`config.mk`:
```
export PLATFORM = ihp-sg13g2
export DESIGN_NAME = reaction_timer_16
export DESIGN_NICKNAME = d
export VERILOG_FILES = /design/src/rtl/reaction_timer_16.sv
export SDC_FILE = /design/constraint.sdc
export NUM_CORES = 1
export LEC_CHECK = 0
export CORE_MARGIN = 18
export CORE_UTILIZATION = 53
export CTS_BUF_LIST = sg13g2_buf_4
export CTS_CLUSTER_DIAMETER = 80
export DETAILED_ROUTE_END_ITERATION = 10
export DONT_BUFFER_PORTS = 1
export HOLD_SLACK_MARGIN = 0.03
export PLACE_DENSITY_LB_ADDON = 0.12
export SETUP_SLACK_MARGIN = 0.5
export SYNTH_ARGS = -nofsm -noshare
export SYNTH_HDL_FRONTEND = slang
export SYNTH_SLANG_ARGS = --single-unit
```
`constraint.sdc`:
```
create_clock -name clk -period 1.3 [get_ports clk]
set_input_delay 0.065 -clock clk [delete_from_list [all_inputs] [get_ports clk]]
set_output_delay 0.065 -clock clk [all_outputs]
set_load 0.03 [all_outputs]
```
`src/rtl/reaction_timer_16.sv`:
```
// reaction_timer_16
//   Reaction-time measurement stage that sits behind the programmable delay.
//   An arm pulse starts a round, the delay's time_out pulse (start) lights the
//   LED, and the elapsed time in milliseconds is counted until the player's
//   button rising edge. The 16-bit binary result is held for the display until
//   the next arm. Presses before the LED lights are flagged as early; a round
//   where the count reaches MAX_MS without a press is flagged as timeout.
//
// Parameters
//   TICK_DIV     clk cycles per millisecond tick (>= 2)
//   MAX_MS       saturation limit and timeout threshold (<= 65535)
//
// Ports
//   clk          system clock, all state changes on posedge
//   reset_n      synchronous active-low reset
//   arm          single-cycle pulse that begins a round
//   start        single-cycle pulse from the delay stage's time_out
//   button       player button, active-high, synchronised and debounced
//   led          stimulus LED, high only while timing
//   busy         high while waiting for the LED or timing
//   result       reaction time in ms, held until the next arm
//   result_valid high after a legal press
//   early        high after a press made before the LED lit
//   timeout      high after the count reached MAX_MS without a press
module reaction_timer_16 #(
    parameter int unsigned TICK_DIV = 50000,
    parameter int unsigned MAX_MS   = 9999
) (
    input  logic        clk,
    input  logic        reset_n,
    input  logic        arm,
    input  logic        start,
    input  logic        button,
    output logic        led,
    output logic        busy,
    output logic [15:0] result,
    output logic        result_valid,
    output logic        early,
    output logic        timeout
);

    localparam int unsigned PW = (TICK_DIV > 1) ? $clog2(TICK_DIV) : 1;
    localparam logic [PW-1:0] PRE_LAST = PW'(TICK_DIV - 1);
    localparam logic [15:0]   MS_MAX   = 16'(MAX_MS);
    // Count value on which the next tick reaches the limit.
    localparam logic [15:0]   MS_PRE   = 16'(MAX_MS - 1);

    typedef enum logic [1:0] {
        S_IDLE,
        S_WAIT,
        S_TIMING,
        S_DONE
    } state_t;

    state_t        state;
    logic [PW-1:0] prescaler;
    logic [15:0]   ms_count;
    logic          btn_prev;
    logic          btn_rise;

    assign btn_rise = button & ~btn_prev;

    // NOTE: every register here, outputs included, is assigned with <= so all
    // of them update together from the same pre-edge values.
    always_ff @(posedge clk) begin
        if (!reset_n) begin
            state        <= S_IDLE;
            prescaler    <= '0;
            ms_count     <= '0;
            // Reset to 1 so a button already held down does not look like a press.
            btn_prev     <= 1'b1;
            led          <= 1'b0;
            busy         <= 1'b0;
            result       <= '0;
            result_valid <= 1'b0;
            early        <= 1'b0;
            timeout      <= 1'b0;
        end else begin
            btn_prev <= button;

            case (state)
                S_IDLE: begin
                    if (arm) begin
                        state        <= S_WAIT;
                        busy         <= 1'b1;
                        result       <= '0;
                        result_valid <= 1'b0;
                        early        <= 1'b0;
                        timeout      <= 1'b0;
                    end
                end

                S_WAIT: begin
                    // A press before the LED lights takes priority over start.
                    if (btn_rise) begin
                        state  <= S_DONE;
                        busy   <= 1'b0;
                        early  <= 1'b1;
                        result <= '0;
                    end else if (start) begin
                        state     <= S_TIMING;
                        led       <= 1'b1;
                        prescaler <= '0;
                        ms_count  <= '0;
                    end
                end

                S_TIMING: begin
                    if (btn_rise) begin
                        // Capture the count before any coincident tick.
                        state        <= S_DONE;
                        led          <= 1'b0;
                        busy         <= 1'b0;
                        result       <= ms_count;
                        result_valid <= 1'b1;
                    end else if (prescaler == PRE_LAST) begin
                        prescaler <= '0;
                        if (ms_count == MS_PRE) begin
                            state    <= S_DONE;
                            ms_count <= MS_MAX;
                            led      <= 1'b0;
                            busy     <= 1'b0;
                            result   <= MS_MAX;
                            timeout  <= 1'b1;
                        end else begin
                            ms_count <= ms_count + 16'd1;
                        end
                    end else begin
                        prescaler <= prescaler + PW'(1);
                    end
                end

                S_DONE: begin
                    if (arm) begin
                        state        <= S_WAIT;
                        busy         <= 1'b1;
                        result       <= '0;
                        result_valid <= 1'b0;
                        early        <= 1'b0;
                        timeout      <= 1'b0;
                    end
                end

                default: state <= S_IDLE;
            endcase
        end
    end

endmodule

```
; ---- Yosys cells after proc, flatten, opt, wreduce, memory -nomap -nowiden
; Index checks and enable logic that the tools add are counted.
; W data, S select, Z words.
[word_totals]
register_bits = 56
in_bits = 5
output_inout_bits = 21
elab_cells = 82
[classes]
add_sub_neg = 2
eq_ne = 16
n_mux = 39
bitwise_logic = 2
n_reduce_logical = 13
[op_table]
columns = op, n
row1 = $mux W16, 12
row2 = $pmux W16 S2, 2
row3 = $pmux W16 S3, 1
row4 = $add A16 B1 Y16 const B, 2
row5 = $eq A16 B14 Y1 const B, 1
row6 = $eq A16 B16 Y1 const B, 1
row7 = $reduce_and A5 Y1, 3
row8 = $ne A2 B2 Y1 const B, 7
row9 = $mux W1, 12
row10 = $mux W2, 6
row11 = $reduce_and A4 Y1, 3
row12 = $ne A3 B3 Y1 const B, 3
row13 = $pmux W1 S2, 4
row14 = $pmux W2 S3, 1
row15 = $reduce_and A3 Y1, 2
row16 = $reduce_bool A2 Y1, 3
row17 = $eq A2 B2 Y1 const B, 2
row18 = $pmux W1 S3, 1
row19 = $eq A2 B1 Y1 const B, 1
row20 = $logic_not A2 Y1, 1
row21 = $ne A2 B1 Y1 const B, 1
row22 = $reduce_or A2 Y1, 1
row23 = $and A1 B1 Y1, 1
row24 = $not A1 Y1, 1

; ---- Depth between registers and ports, before layout
; Gate-level depths: netlist of run 1.
[depth]
depth_word = 5
mapped_depth = 9
mapped_depth_nobuf = 5

; ---- Least setup slack after synthesis of run 1
; OpenSTA, ideal clock, no wires.
[synth_timing]
path_type = register to register
start = reg prescaler[1]
end = reg result[10]
setup_ns = 0.122
t_arrival_ns = 1.159
required_time_ns = 1.178
path_slack_ns = 0.020
path_stages_with_launch = 9
n_path_buf = 3
period_less_slack_ns = 1.280
cell_sequence = dfrbpq_1 > nand4_1 > buf_4 > or2_1 > o21ai_1 > and3_1 > buf_8 > buf_16 > mux2_1
[synth_between]
elab_chain_len = 3
[synth_lines]
columns = item, line_no
row1 = start: declaration, 56  ; logic [PW-1:0] prescaler;
row2 = start signal: assignment, 129  ; prescaler <= prescaler + PW'(1);
row3 = $eq A16 B16 Y1, 116  ; end else if (prescaler == PRE_LAST) begin
row4 = $ne A3 B3 Y1 (no line), n/a
row5 = $reduce_and A4 Y1 (no line), n/a
row6 = end signal: assignment, 114  ; result <= ms_count;
row7 = end: declaration, 36  ; output logic [15:0] result,
; Every way passes these cells.
; A chain may end at the register's enable or synchronous reset.

; ---- Worst setup path after layout of run 1
[layout_timing]
start = reg prescaler[1]
end = reg result[1]
; The elaborated chain is that of the path after synthesis.

==> summary.md, run 1 <==
| Metric | Value |
|---|---|
| Slew Viols, Final | `0` |
| Initial DRC count | `218` |
| DRC | `0` |
| Post-route Metal2 wirelength | `7310 um` |
| Overall routed net length | `13000 um` |
| First-pass GRT wire length | `18500 um` |
| Yosys warnings | `1` |
| Routed Metal3 length | `4800 um` |
| Synth Instances | `351` |
| Die Y | `139 um` |
| GPL Wtd Cong | `0.447` |
| Final Cycle Share | `0.968` |
| Placed Cells | `464` |
| Max IR drop VDD | `5730 uV` |
| Worst Setup End Kind | `flip-flop` |
| LEAKAGE | `185 nW` |
| Rel. slew slack | `0.790` |
| Status | `complete, but fails checks` |
| Failing checks | `max-fanout violations` |
| FF-to-FF setup slack | `0.04 ns` |
| FP Rows | `26` |
| Hold Worst Slack | `0.0334 ns` |
| Area Overhead vs Synth | `41.2%` |
| First-pass detailed-route iteration total | `4` |
| Util after Layout | `0.789` |
| # Taps | `0` |
| Crit path DAT | `1.38 ns` |
| Final Cell Area | `0.00793 sq mm` |
| Skew final | `0.0103 ns` |
| Post-synthesis cell area | `0.00561 sq mm` |
| Seq/Total Area, Yosys | `0.489` |
| Simple-Gate Fraction of Synth Area | `0.268` |
| Vias/cell | `5.77` |
| #FFs+latches synth | `56` |
| Combinational family with the most area after synthesis | `simple AND/OR/NAND/NOR gates` |
| Clock buffer depth | `2` |
| Clock latency on the worst-skew pair | `0.24 ns` |
| Post-synth cell types | `30` |
| Max cap viols | `0` |
| Routed length per instance | `23.8 um` |
| Worst Path Required | `1.42 ns` |
| Setup Viol. Count Final | `0` |
| CTS tree | `built` |
| Post-synthesis xor/xnor area fraction | `0.0259` |
| Nets | `547` |
| Mean Syn Cell Area | `16.0 sq um` |
| Fraction of layout cells with a size suffix above 1 | `0.239` |
| Worst-Margin Slew | `0.526 ns` |
| Sum of negative setup slack | `0 ns` |
| Final HPWL DP | `7980 um` |
| GR Util All Layers | `0.0847` |
| Kind of critical path | `flip-flop to flip-flop` |
| Die footprint | `0.0193 sq mm` |
| Antenna Diode Count | `0` |
| Port bufs | `0` |
| Post-synthesis mux area share | `0.0727` |
| Grt total ovfl | `0` |
| Clock root buffer | `buf_4` |
| CORE AREA | `0.0100 sq mm` |
| Tot Pwr | `4.49 mW` |
| Finished Layout Cells | `547` |
| Worst Setup Start Kind | `flip-flop` |
| Complex-gate fraction of the synthesized area | `0.0934` |
| Max Clk Rate | `794 MHz` |
| Critical path peak fanout | `8` |
| CTS buffer count | `9` |
| Worst hold path type | `input pin to flip-flop` |
| Clock-pin slew on the worst setup and hold paths | `0.06 ns` |
| Max-fanout violation count | `1` |
| Final count of hold timing violations | `0` |
| Tmin final | `1.26 ns` |
| Largest net degree at the start of global routing | `33` |
| Post-route setup slack | `0.0410 ns` |
| Post-route ant nets | `0` |
| Placed inst area | `0.00654 sq mm` |
| Die width | `139 um` |
| Pwr Density | `566 mW/mm^2` |
| Number of global-route vias before repair | `2981` |
| Via count | `3155` |
| RSZ-0062 raised after global routing | `yes` |
| Initial antenna violation count | `0` |
| Metal4 routed WL | `860 um` |
| Initial Util | `0.559` |
| Htree depth | `3` |
| Count of boundary I/O pins | `26` |
| # clock sinks | `56` |
| DP Worst Slack | `-0.0555 ns` |
| Fill cell instance count of the final layout | `412` |
layout make-up:
cell class / instances / area (sq um) / share of cell area
clock buffers: 9 / 131 / 0.0165
clock inverters: 7 / 38.1 / 0.00481
inverters: 18 / 98.0 / 0.0124
multi-input cells: 261 / 2930 / 0.370
flip-flops and latches: 56 / 2760 / 0.349
tie cells: 56 / 406 / 0.0513
repair buffers: 140 / 1560 / 0.197
registers in the layout, summed over array words and instances (netlist names):
signal,count
ms_count,16
prescaler,16
result,16
state,2
btn_prev,1
busy,1
early,1
led,1
result_valid,1
timeout,1
path summary, 6_finish.rpt:
check,from,to,depth (start not counted)
setup reg to reg,prescaler[1],result[1],7
hold / removal,arm,busy,3
setup / recovery,prescaler[1],result[1],7
hold reg to reg,prescaler[9],prescaler[10],2
metal layers:
metal	track usage	part of all wire
Metal4	0.00315	0.066
Metal2	0.239	0.56
Metal5	0	0.0043
Metal3	0.113	0.37
synth_stat cells:
cell / number / share of area
o21ai_1: 28 / 0.045
nand3_1: 6 / 0.0097
a21o_1: 3 / 0.0068
nor4_1: 10 / 0.019
nand2b_1: 6 / 0.0097
xor2_1: 3 / 0.0078
a21oi_1: 20 / 0.032
or2_1: 2 / 0.0032
nand3b_1: 3 / 0.0068
buf_1: 6 / 0.0078
nand4_1: 16 / 0.031
and3_1: 3 / 0.0068
dfrbpq_1: 56 / 0.49
and2_1: 18 / 0.029
a21oi_2: 2 / 0.0052
tiehi: 1 / 0.0013
inv_1: 18 / 0.017
buf_4: 1 / 0.0026
nor2b_1: 6 / 0.0097
mux2_2: 5 / 0.018
nor3_1: 18 / 0.029
xnor2_1: 7 / 0.018
buf_16: 1 / 0.0081
nand2_1: 33 / 0.043
nor2_1: 51 / 0.066
and4_1: 2 / 0.0052
mux2_1: 17 / 0.055
buf_8: 1 / 0.0042
a22oi_1: 2 / 0.0039
buf_2: 6 / 0.0097
critical path, stage by stage, from the launching register on:
cell and delay [ns]:
dfrbpq_1 0.19, nand4_1 0.12, buf_2 0.12, or2_1 0.13, o21ai_1 0.11, and3_2 0.19, buf_8 0.10, mux2_2 0.18
what timing repair did:
item                                    CTS  global route
hold buffers                              3             4
setup buffers                            30            30
gates resized for setup                  68            27
pin swaps                                42            30
endpoints found under the setup margin   52            54
hold endpoints to repair                 21            20
cloned                                    0             0
cells by family after synthesis:
logic type / count (synthesis)
muxes: 22
buffers and inverters: 33
xor gates and xnor gates: 10
DFF: 56
other: 1
AOI/OAI and AO/OA: 55
and+or+nand+nor: 174
where the power goes:
part	switching, mW	total, mW	internal (mW)
registers	0.0871	2.52	2.43
logic	0.627	1.31	0.679
clock network	0.391	0.664	0.273
cells in the final DEF, fill, tap and decap left out, drive strengths merged, types with 16 or more instances in the layout:
cell type and count:
o21ai 28, a21oi 22, inv 25, nor3 18, nor2 51, dfrbpq 56
buf 142, nand2 33, mux2 22, and2 18, tiehi 56, nand4 16
Note: power is estimated with default switching activity, not from simulation.
==> inputs of run 2 (changes only) <==
--- a/config.mk
+++ b/config.mk
@@ -7,7 +7,7 @@
 export LEC_CHECK = 0
 export CORE_MARGIN = 18
 export CORE_UTILIZATION = 53
-export CTS_BUF_LIST = sg13g2_buf_4
+export CTS_BUF_LIST = sg13g2_buf_8
 export CTS_CLUSTER_DIAMETER = 80
 export DETAILED_ROUTE_END_ITERATION = 10
 export DONT_BUFFER_PORTS = 1
==> summary.md, run 2 (synthesized netlist as in run 1, its figures left out) <==
| Metric | Value |
|---|---|
| Crit path from | `prescaler[12]` |
| FF-to-FF setup slack | `0.02 ns (-0.02 ns)` |
| Max cap viols | `0 (unchanged)` |
| Final Cycle Share | `0.988 (+0.0191)` |
| Nets | `529 (-3.3%)` |
| Critical path peak fanout | `6 (-2)` |
| Die Y | `139 um (unchanged)` |
| Slew Viols, Final | `0 (unchanged)` |
| Die width | `139 um (unchanged)` |
| Switching power | `1.12 mW (+1.6%)` |
| Max IR drop VDD | `5460 uV (-4.7%)` |
| CTS tree | `built` |
| Switching portion of total power | `0.235 (-0.0108)` |
| Overall routed net length | `12200 um (-6.5%)` |
| Combinational power share | `0.269 (-0.022)` |
| Worst Setup Start Kind | `flip-flop` |
| LEAKAGE | `191 nW (+3.5%)` |
| Tot Pwr | `4.77 mW (+6.2%)` |
| Sum of negative setup slack | `0 ns (unchanged)` |
| Worst Setup End Kind | `flip-flop` |
| GPL Wtd Cong | `0.447 (unchanged)` |
| Pwr Density | `613 mW/mm^2 (+8.2%)` |
| Util after Layout | `0.774 (-0.0146)` |
| Via count | `3016 (-4.4%)` |
| Initial Util | `0.559 (unchanged)` |
| DRC | `0 (unchanged)` |
| Area Overhead vs Synth | `38.6%` |
| Initial DRC count | `263 (+21%)` |
| CP peak stage delay | `0.20 ns (about the same)` |
| # clock sinks | `56 (unchanged)` |
| Max-fanout violation count | `1 (unchanged)` |
| # Taps | `0 (unchanged)` |
| Post-route ant nets | `0 (unchanged)` |
| Grt total ovfl | `0 (unchanged)` |
| Tmin final | `1.28 ns (+0.0248 ns)` |
| Antenna Diode Count | `0 (unchanged)` |
| Failing checks | `max-fanout violations` |
| CORE AREA | `0.0100 sq mm (unchanged)` |
| Clock-pin slew on the worst setup and hold paths | `0.03 ns (-0.03 ns)` |
| Hold_sp | `reset_n` |
| Largest net degree at the start of global routing | `33 (unchanged)` |
| Routed length per instance | `23.0 um (-3.4%)` |
| Rel. slew slack | `0.869 (+0.0788)` |
| CP max-delay cell | `dfrbpq_2` |
| Fraction of layout cells with a size suffix above 1 | `0.259 (+0.0195)` |
| Critical path, cell by cell | `nor4_2, and4_1, a21oi_2, buf_1, buf_2, o21ai_1, buf_2, nor2_2` |
| CP dominant cell by count | `buf_2` |
| Worst r2r src | `prescaler[12]` |
| Worst Path Required | `1.36 ns (-0.06 ns)` |
| Initial antenna violation count | `0 (unchanged)` |
| Worst hold path type | `input pin to flip-flop` |
| Final HPWL DP | `7980 um (unchanged)` |
| Number of global-route vias before repair | `2970 (-0.37%)` |
| Count of boundary I/O pins | `26 (unchanged)` |
| Status | `complete, but fails checks` |
| Clock share of power | `0.200 (+0.052)` |
| RSZ-0062 raised after global routing | `yes` |
| Port bufs | `0 (unchanged)` |
| CTS buffer count | `9 (unchanged)` |
| Clock buffer depth | `2 (unchanged)` |
| Crit path DAT | `1.34 ns (-0.04 ns)` |
| Reg power frac | `0.531 (-0.030)` |
| Top Registers | `ms_count (16), prescaler (16), result (16)` |
| Die footprint | `0.0193 sq mm (unchanged)` |
| GR Util All Layers | `0.0831 (-0.00167)` |
| Htree depth | `3 (unchanged)` |
| Most frequent cells in the layout | `buf_1, tiehi, dfrbpq_1` |
| Setup Viol. Count Final | `0 (unchanged)` |
| Clock root buffer | `buf_8` |
| Max Clk Rate | `779 MHz (-1.9%)` |
| First-pass detailed-route iteration total | `5 (+1)` |
| Skew final | `0.00431 ns (-0.00595 ns)` |
| Vias/cell | `5.70 (-1.2%)` |
| Kind of critical path | `flip-flop to flip-flop` |
| First-pass GRT wire length | `18400 um (-0.90%)` |
| Internal power | `3.65 mW (+7.7%)` |
| FP Rows | `26 (unchanged)` |
| Final count of hold timing violations | `0 (unchanged)` |
| Commonest non-fill, non-tap cell in the layout | `buf_1` |
| Clock latency on the worst-skew pair | `0.18 ns (-0.06 ns)` |
| Worst-Margin Slew | `0.328 ns (-0.198 ns)` |
run 2: cell count changes in the layout (fill, tap and decap cells not counted), sizes merged:
cell,previous run,this run
buf,142,128
dlygate4sd3,7,3
run 2: area by class of cell:
type	instances	area (sq um)
clock buffers	9	212
multi-input cells	261	2940
clock inverters	7	38.1
inverters	18	98.0
flip-flops and latches	56	2760
fillers	431	2270
tie cells	56	406
repair buffers	122	1320
run 2: what timing repair did:
action / in CTS / in global routing
setup endpoints to repair: 52 / 54
pin swaps: 37 / 37
endpoints found under the hold margin: 10 / 9
setup buffers: 27 / 19
hold buffers: 1 / 2
gates resized for setup: 71 / 29
run 2: power by group through the flow:
stage                     Clock (mW)  Sequential [mW]  Combinational (mW)
after floorplan                    0             2.55               0.726
after global placement             0             2.56               0.830
after detailed placement           0             2.57               0.843
after CTS                      0.966             2.53                1.09
after global routing            1.04             2.54                1.38
final                          0.952             2.53                1.28
run 2: through the flow:
stage,hold WS (ns),setup WS (ns),area [sq um],std cells
6_report,0.0177,0.0162,7780,529
3_3_place_gp,0.150,-0.0504,6540,464
3_5_place_dp,0.177,-0.0555,6540,464
2_1_floorplan,0.162,0.0393,6210,406
4_1_cts,-0.0128,0.0732,7390,508
5_1_grt,0.0350,-0.0394,7780,529
run 2: worst paths after layout:
check | end | depth (start not counted)
max | prescaler[6] | 8
min | result[12] | 2
max reg2reg | prescaler[6] | 8
min reg2reg | prescaler[10] | 2
run 2: metal layers:
layer | routed length [um] | track usage
Metal5 | 0 | 0
Metal4 | 953 | 0.00412
Metal3 | 4490 | 0.114
Metal2 | 6740 | 0.229
run 2: worst max-delay path: cells and delay by family (launching register included):
family / cells / cell delay [ns]
AO/OA/AOI/OAI: 2 / 0.26
buffers and inverters: 3 / 0.33
flip-flops: 1 / 0.20
AND/OR/NAND/NOR: 3 / 0.37
==> inputs of run 3 (changes only) <==
--- a/config.mk
+++ b/config.mk
@@ -5,14 +5,15 @@
 export SDC_FILE = /design/constraint.sdc
 export NUM_CORES = 1
 export LEC_CHECK = 0
+export BUFFER_PORTS_ARGS = -buffer_cell sg13g2_buf_2
 export CORE_MARGIN = 18
 export CORE_UTILIZATION = 53
 export CTS_BUF_LIST = sg13g2_buf_8
 export CTS_CLUSTER_DIAMETER = 80
 export DETAILED_ROUTE_END_ITERATION = 10
-export DONT_BUFFER_PORTS = 1
 export HOLD_SLACK_MARGIN = 0.03
 export PLACE_DENSITY_LB_ADDON = 0.12
+export RECOVER_POWER = 100
 export SETUP_SLACK_MARGIN = 0.5
 export SYNTH_ARGS = -nofsm -noshare
 export SYNTH_HDL_FRONTEND = slang
==> summary.md, run 3 (synthesized netlist as in run 1, its figures left out) <==
| Metric | Value |
|---|---|
| Util after Layout | `0.811 (+0.0374)` |
| Post-route setup slack | `0.0157 ns (-0.000540 ns)` |
| Largest net degree at the start of global routing | `9 (-73%)` |
| Max cap viols | `0 (unchanged)` |
| Final Cycle Share | `0.988 (about the same)` |
| LEAKAGE | `184 nW (-3.6%)` |
| Crit path DAT | `1.34 ns (about the same)` |
| Commonest non-fill, non-tap cell in the layout | `buf_1` |
| Max Clk Rate | `779 MHz (about the same)` |
| GPL Wtd Cong | `0.454 (+1.4%)` |
| DRC | `0 (unchanged)` |
| Overall routed net length | `12800 um (+5.1%)` |
| # Taps | `0 (unchanged)` |
| Slew Viols, Final | `0 (unchanged)` |
| Most frequent cells in the layout | `buf_1, tiehi, dfrbpq_1` |
| Initial Util | `0.559 (unchanged)` |
| Number of global-route vias before repair | `3096 (+4.2%)` |
| RSZ-0062 raised after global routing | `yes` |
| CP max-delay cell | `and3_2` |
| GR Util All Layers | `0.0879 (+0.00480)` |
| Grt total ovfl | `0 (unchanged)` |
| Count of boundary I/O pins | `26 (unchanged)` |
| Initial DRC count | `219 (-17%)` |
| Final HPWL DP | `8320 um (+4.3%)` |
| Critical path peak fanout | `8 (+2)` |
| Die width | `139 um (unchanged)` |
| Setup Viol. Count Final | `0 (unchanged)` |
| Routed length per instance | `22.5 um (-2.3%)` |
| Vias/cell | `5.58 (-2.2%)` |
| CP peak stage delay | `0.21 ns (about the same)` |
| Skew final | `0.00390 ns (-0.000409 ns)` |
| CTS buffer count | `9 (unchanged)` |
| Final count of hold timing violations | `0 (unchanged)` |
| Tot Pwr | `4.82 mW (+1.0%)` |
| Top Registers | `ms_count (16), prescaler (16), result (16)` |
| Clock root buffer | `buf_8` |
| CORE AREA | `0.0100 sq mm (unchanged)` |
| Fill cell instance count of the final layout | `372 (-14%)` |
| Hold-fix buffers, CTS | `0 (-1)` |
| First-pass detailed-route iteration total | `4 (-1)` |
| Htree depth | `3 (unchanged)` |
| Post-route ant nets | `0 (unchanged)` |
| Die Y | `139 um (unchanged)` |
| Worst Setup End Kind | `flip-flop` |
| Rel. slew slack | `0.881 (+0.0119)` |
| Port bufs | `25 (+25)` |
| Clock latency on the worst-skew pair | `0.18 ns (about the same)` |
| Via count | `3174 (+5.2%)` |
| Fraction of layout cells with a size suffix above 1 | `0.262 (+0.00288)` |
| Initial antenna violation count | `0 (unchanged)` |
| Worst Path Required | `1.36 ns (about the same)` |
| Clock buffer depth | `2 (unchanged)` |
| Clock-pin slew on the worst setup and hold paths | `0.03 ns (about the same)` |
| Tmin final | `1.28 ns (+0.000540 ns)` |
| Worst hold path type | `input pin to flip-flop` |
| Kind of critical path | `flip-flop to flip-flop` |
| FP Rows | `26 (unchanged)` |
| Max-fanout violation count | `0 (-1)` |
| Antenna Diode Count | `0 (unchanged)` |
| Critical path, cell by cell | `nor2b_2, nand4_1, o21ai_1, and3_2, buf_8, mux2_2` |
| Pwr Density | `591 mW/mm^2 (-3.7%)` |
| CTS tree | `built` |
| Die footprint | `0.0193 sq mm (unchanged)` |
| # clock sinks | `56 (unchanged)` |
| First-pass GRT wire length | `19500 um (+6.1%)` |
| Worst Setup Start Kind | `flip-flop` |
| Area Overhead vs Synth | `45.2%` |
| Status | `finished clean` |
| DP Worst Slack | `-0.165 ns (-0.109 ns)` |
| Worst-Margin Slew | `0.298 ns (-0.0299 ns)` |
| Nets | `570 (+7.8%)` |
| Max IR drop VDD | `8240 uV (+51%)` |
[run 3: cell count changes in the layout (fill, tap and decap cells not counted), moves of 2 or more]
cell	before	now
buf_2	25	29
buf_4	3	8
buf_8	23	27
dfrbpq_1	47	45
nor2_2	30	26
nor2_1	21	25
dfrbpq_2	9	11
buf_1	74	105
dlygate4sd3_1	3	0
[run 3: final cells by class]
cell class	count	area [sq um]	share of cell area
clock inverter	6	32.7	0.00401
tie	56	406	0.0498
timing repair buffer	163	1700	0.209
clock buffer	9	212	0.0260
multi-input combinational	261	2940	0.360
sequential	56	2760	0.339
inverter	18	98.0	0.0120
[run 3: per-stage QoR]
| stage | std cells | TNS [ns] | cell area [sq um] | hold WS [ns] |
|---|---|---|---|---|
| finish | 569 | 0 | 8150 | 0.0734 |
| global route | 569 | -0.818 | 8150 | 0.0789 |
| floorplan | 406 | 0 | 6210 | 0.162 |
| CTS | 550 | 0 | 7810 | 0.0639 |
| detailed placement | 492 | -1.10 | 6770 | 0.253 |
| global placement | 492 | -0.821 | 6770 | 0.244 |
[run 3: worst paths after layout]
| path | startpoint | to | slack, ns | cells after the start |
|---|---|---|---|---|
| setup reg to reg | prescaler[14] | result[9] | 0.02 | 6 |
| setup / recovery | prescaler[14] | result[9] | 0.02 | 6 |
| hold reg to reg | timeout | timeout | 0.29 | 2 |
| hold / removal | button | btn_prev | 0.07 | 2 |
[run 3: layer usage]
metal | routed length, um | global-route usage
Metal2 | 7340 | 0.250
Metal4 | 706 | 0
Metal5 | 0 | 0
Metal3 | 4750 | 0.118
[run 3: report_power, final]
group,internal [mW],switching (mW)
logic,0.711,0.674
clock network,0.525,0.432
registers,2.44,0.0291
total,3.68,1.13
[run 3: repair_timing]
item | 4_1_cts | 5_1_grt
setup buffers | 43 | 19
setup endpoints to repair | 53 | 55
pin swaps | 55 | 29
resized for setup | 83 | 31
[run 3: critical path: cells and delay by family (launching register included)]
kind | cells | cell delay, ns
buf+inv | 1 | 0.10
compound gates | 1 | 0.17
flops | 1 | 0.19
simple gates | 3 | 0.51
mux | 1 | 0.18
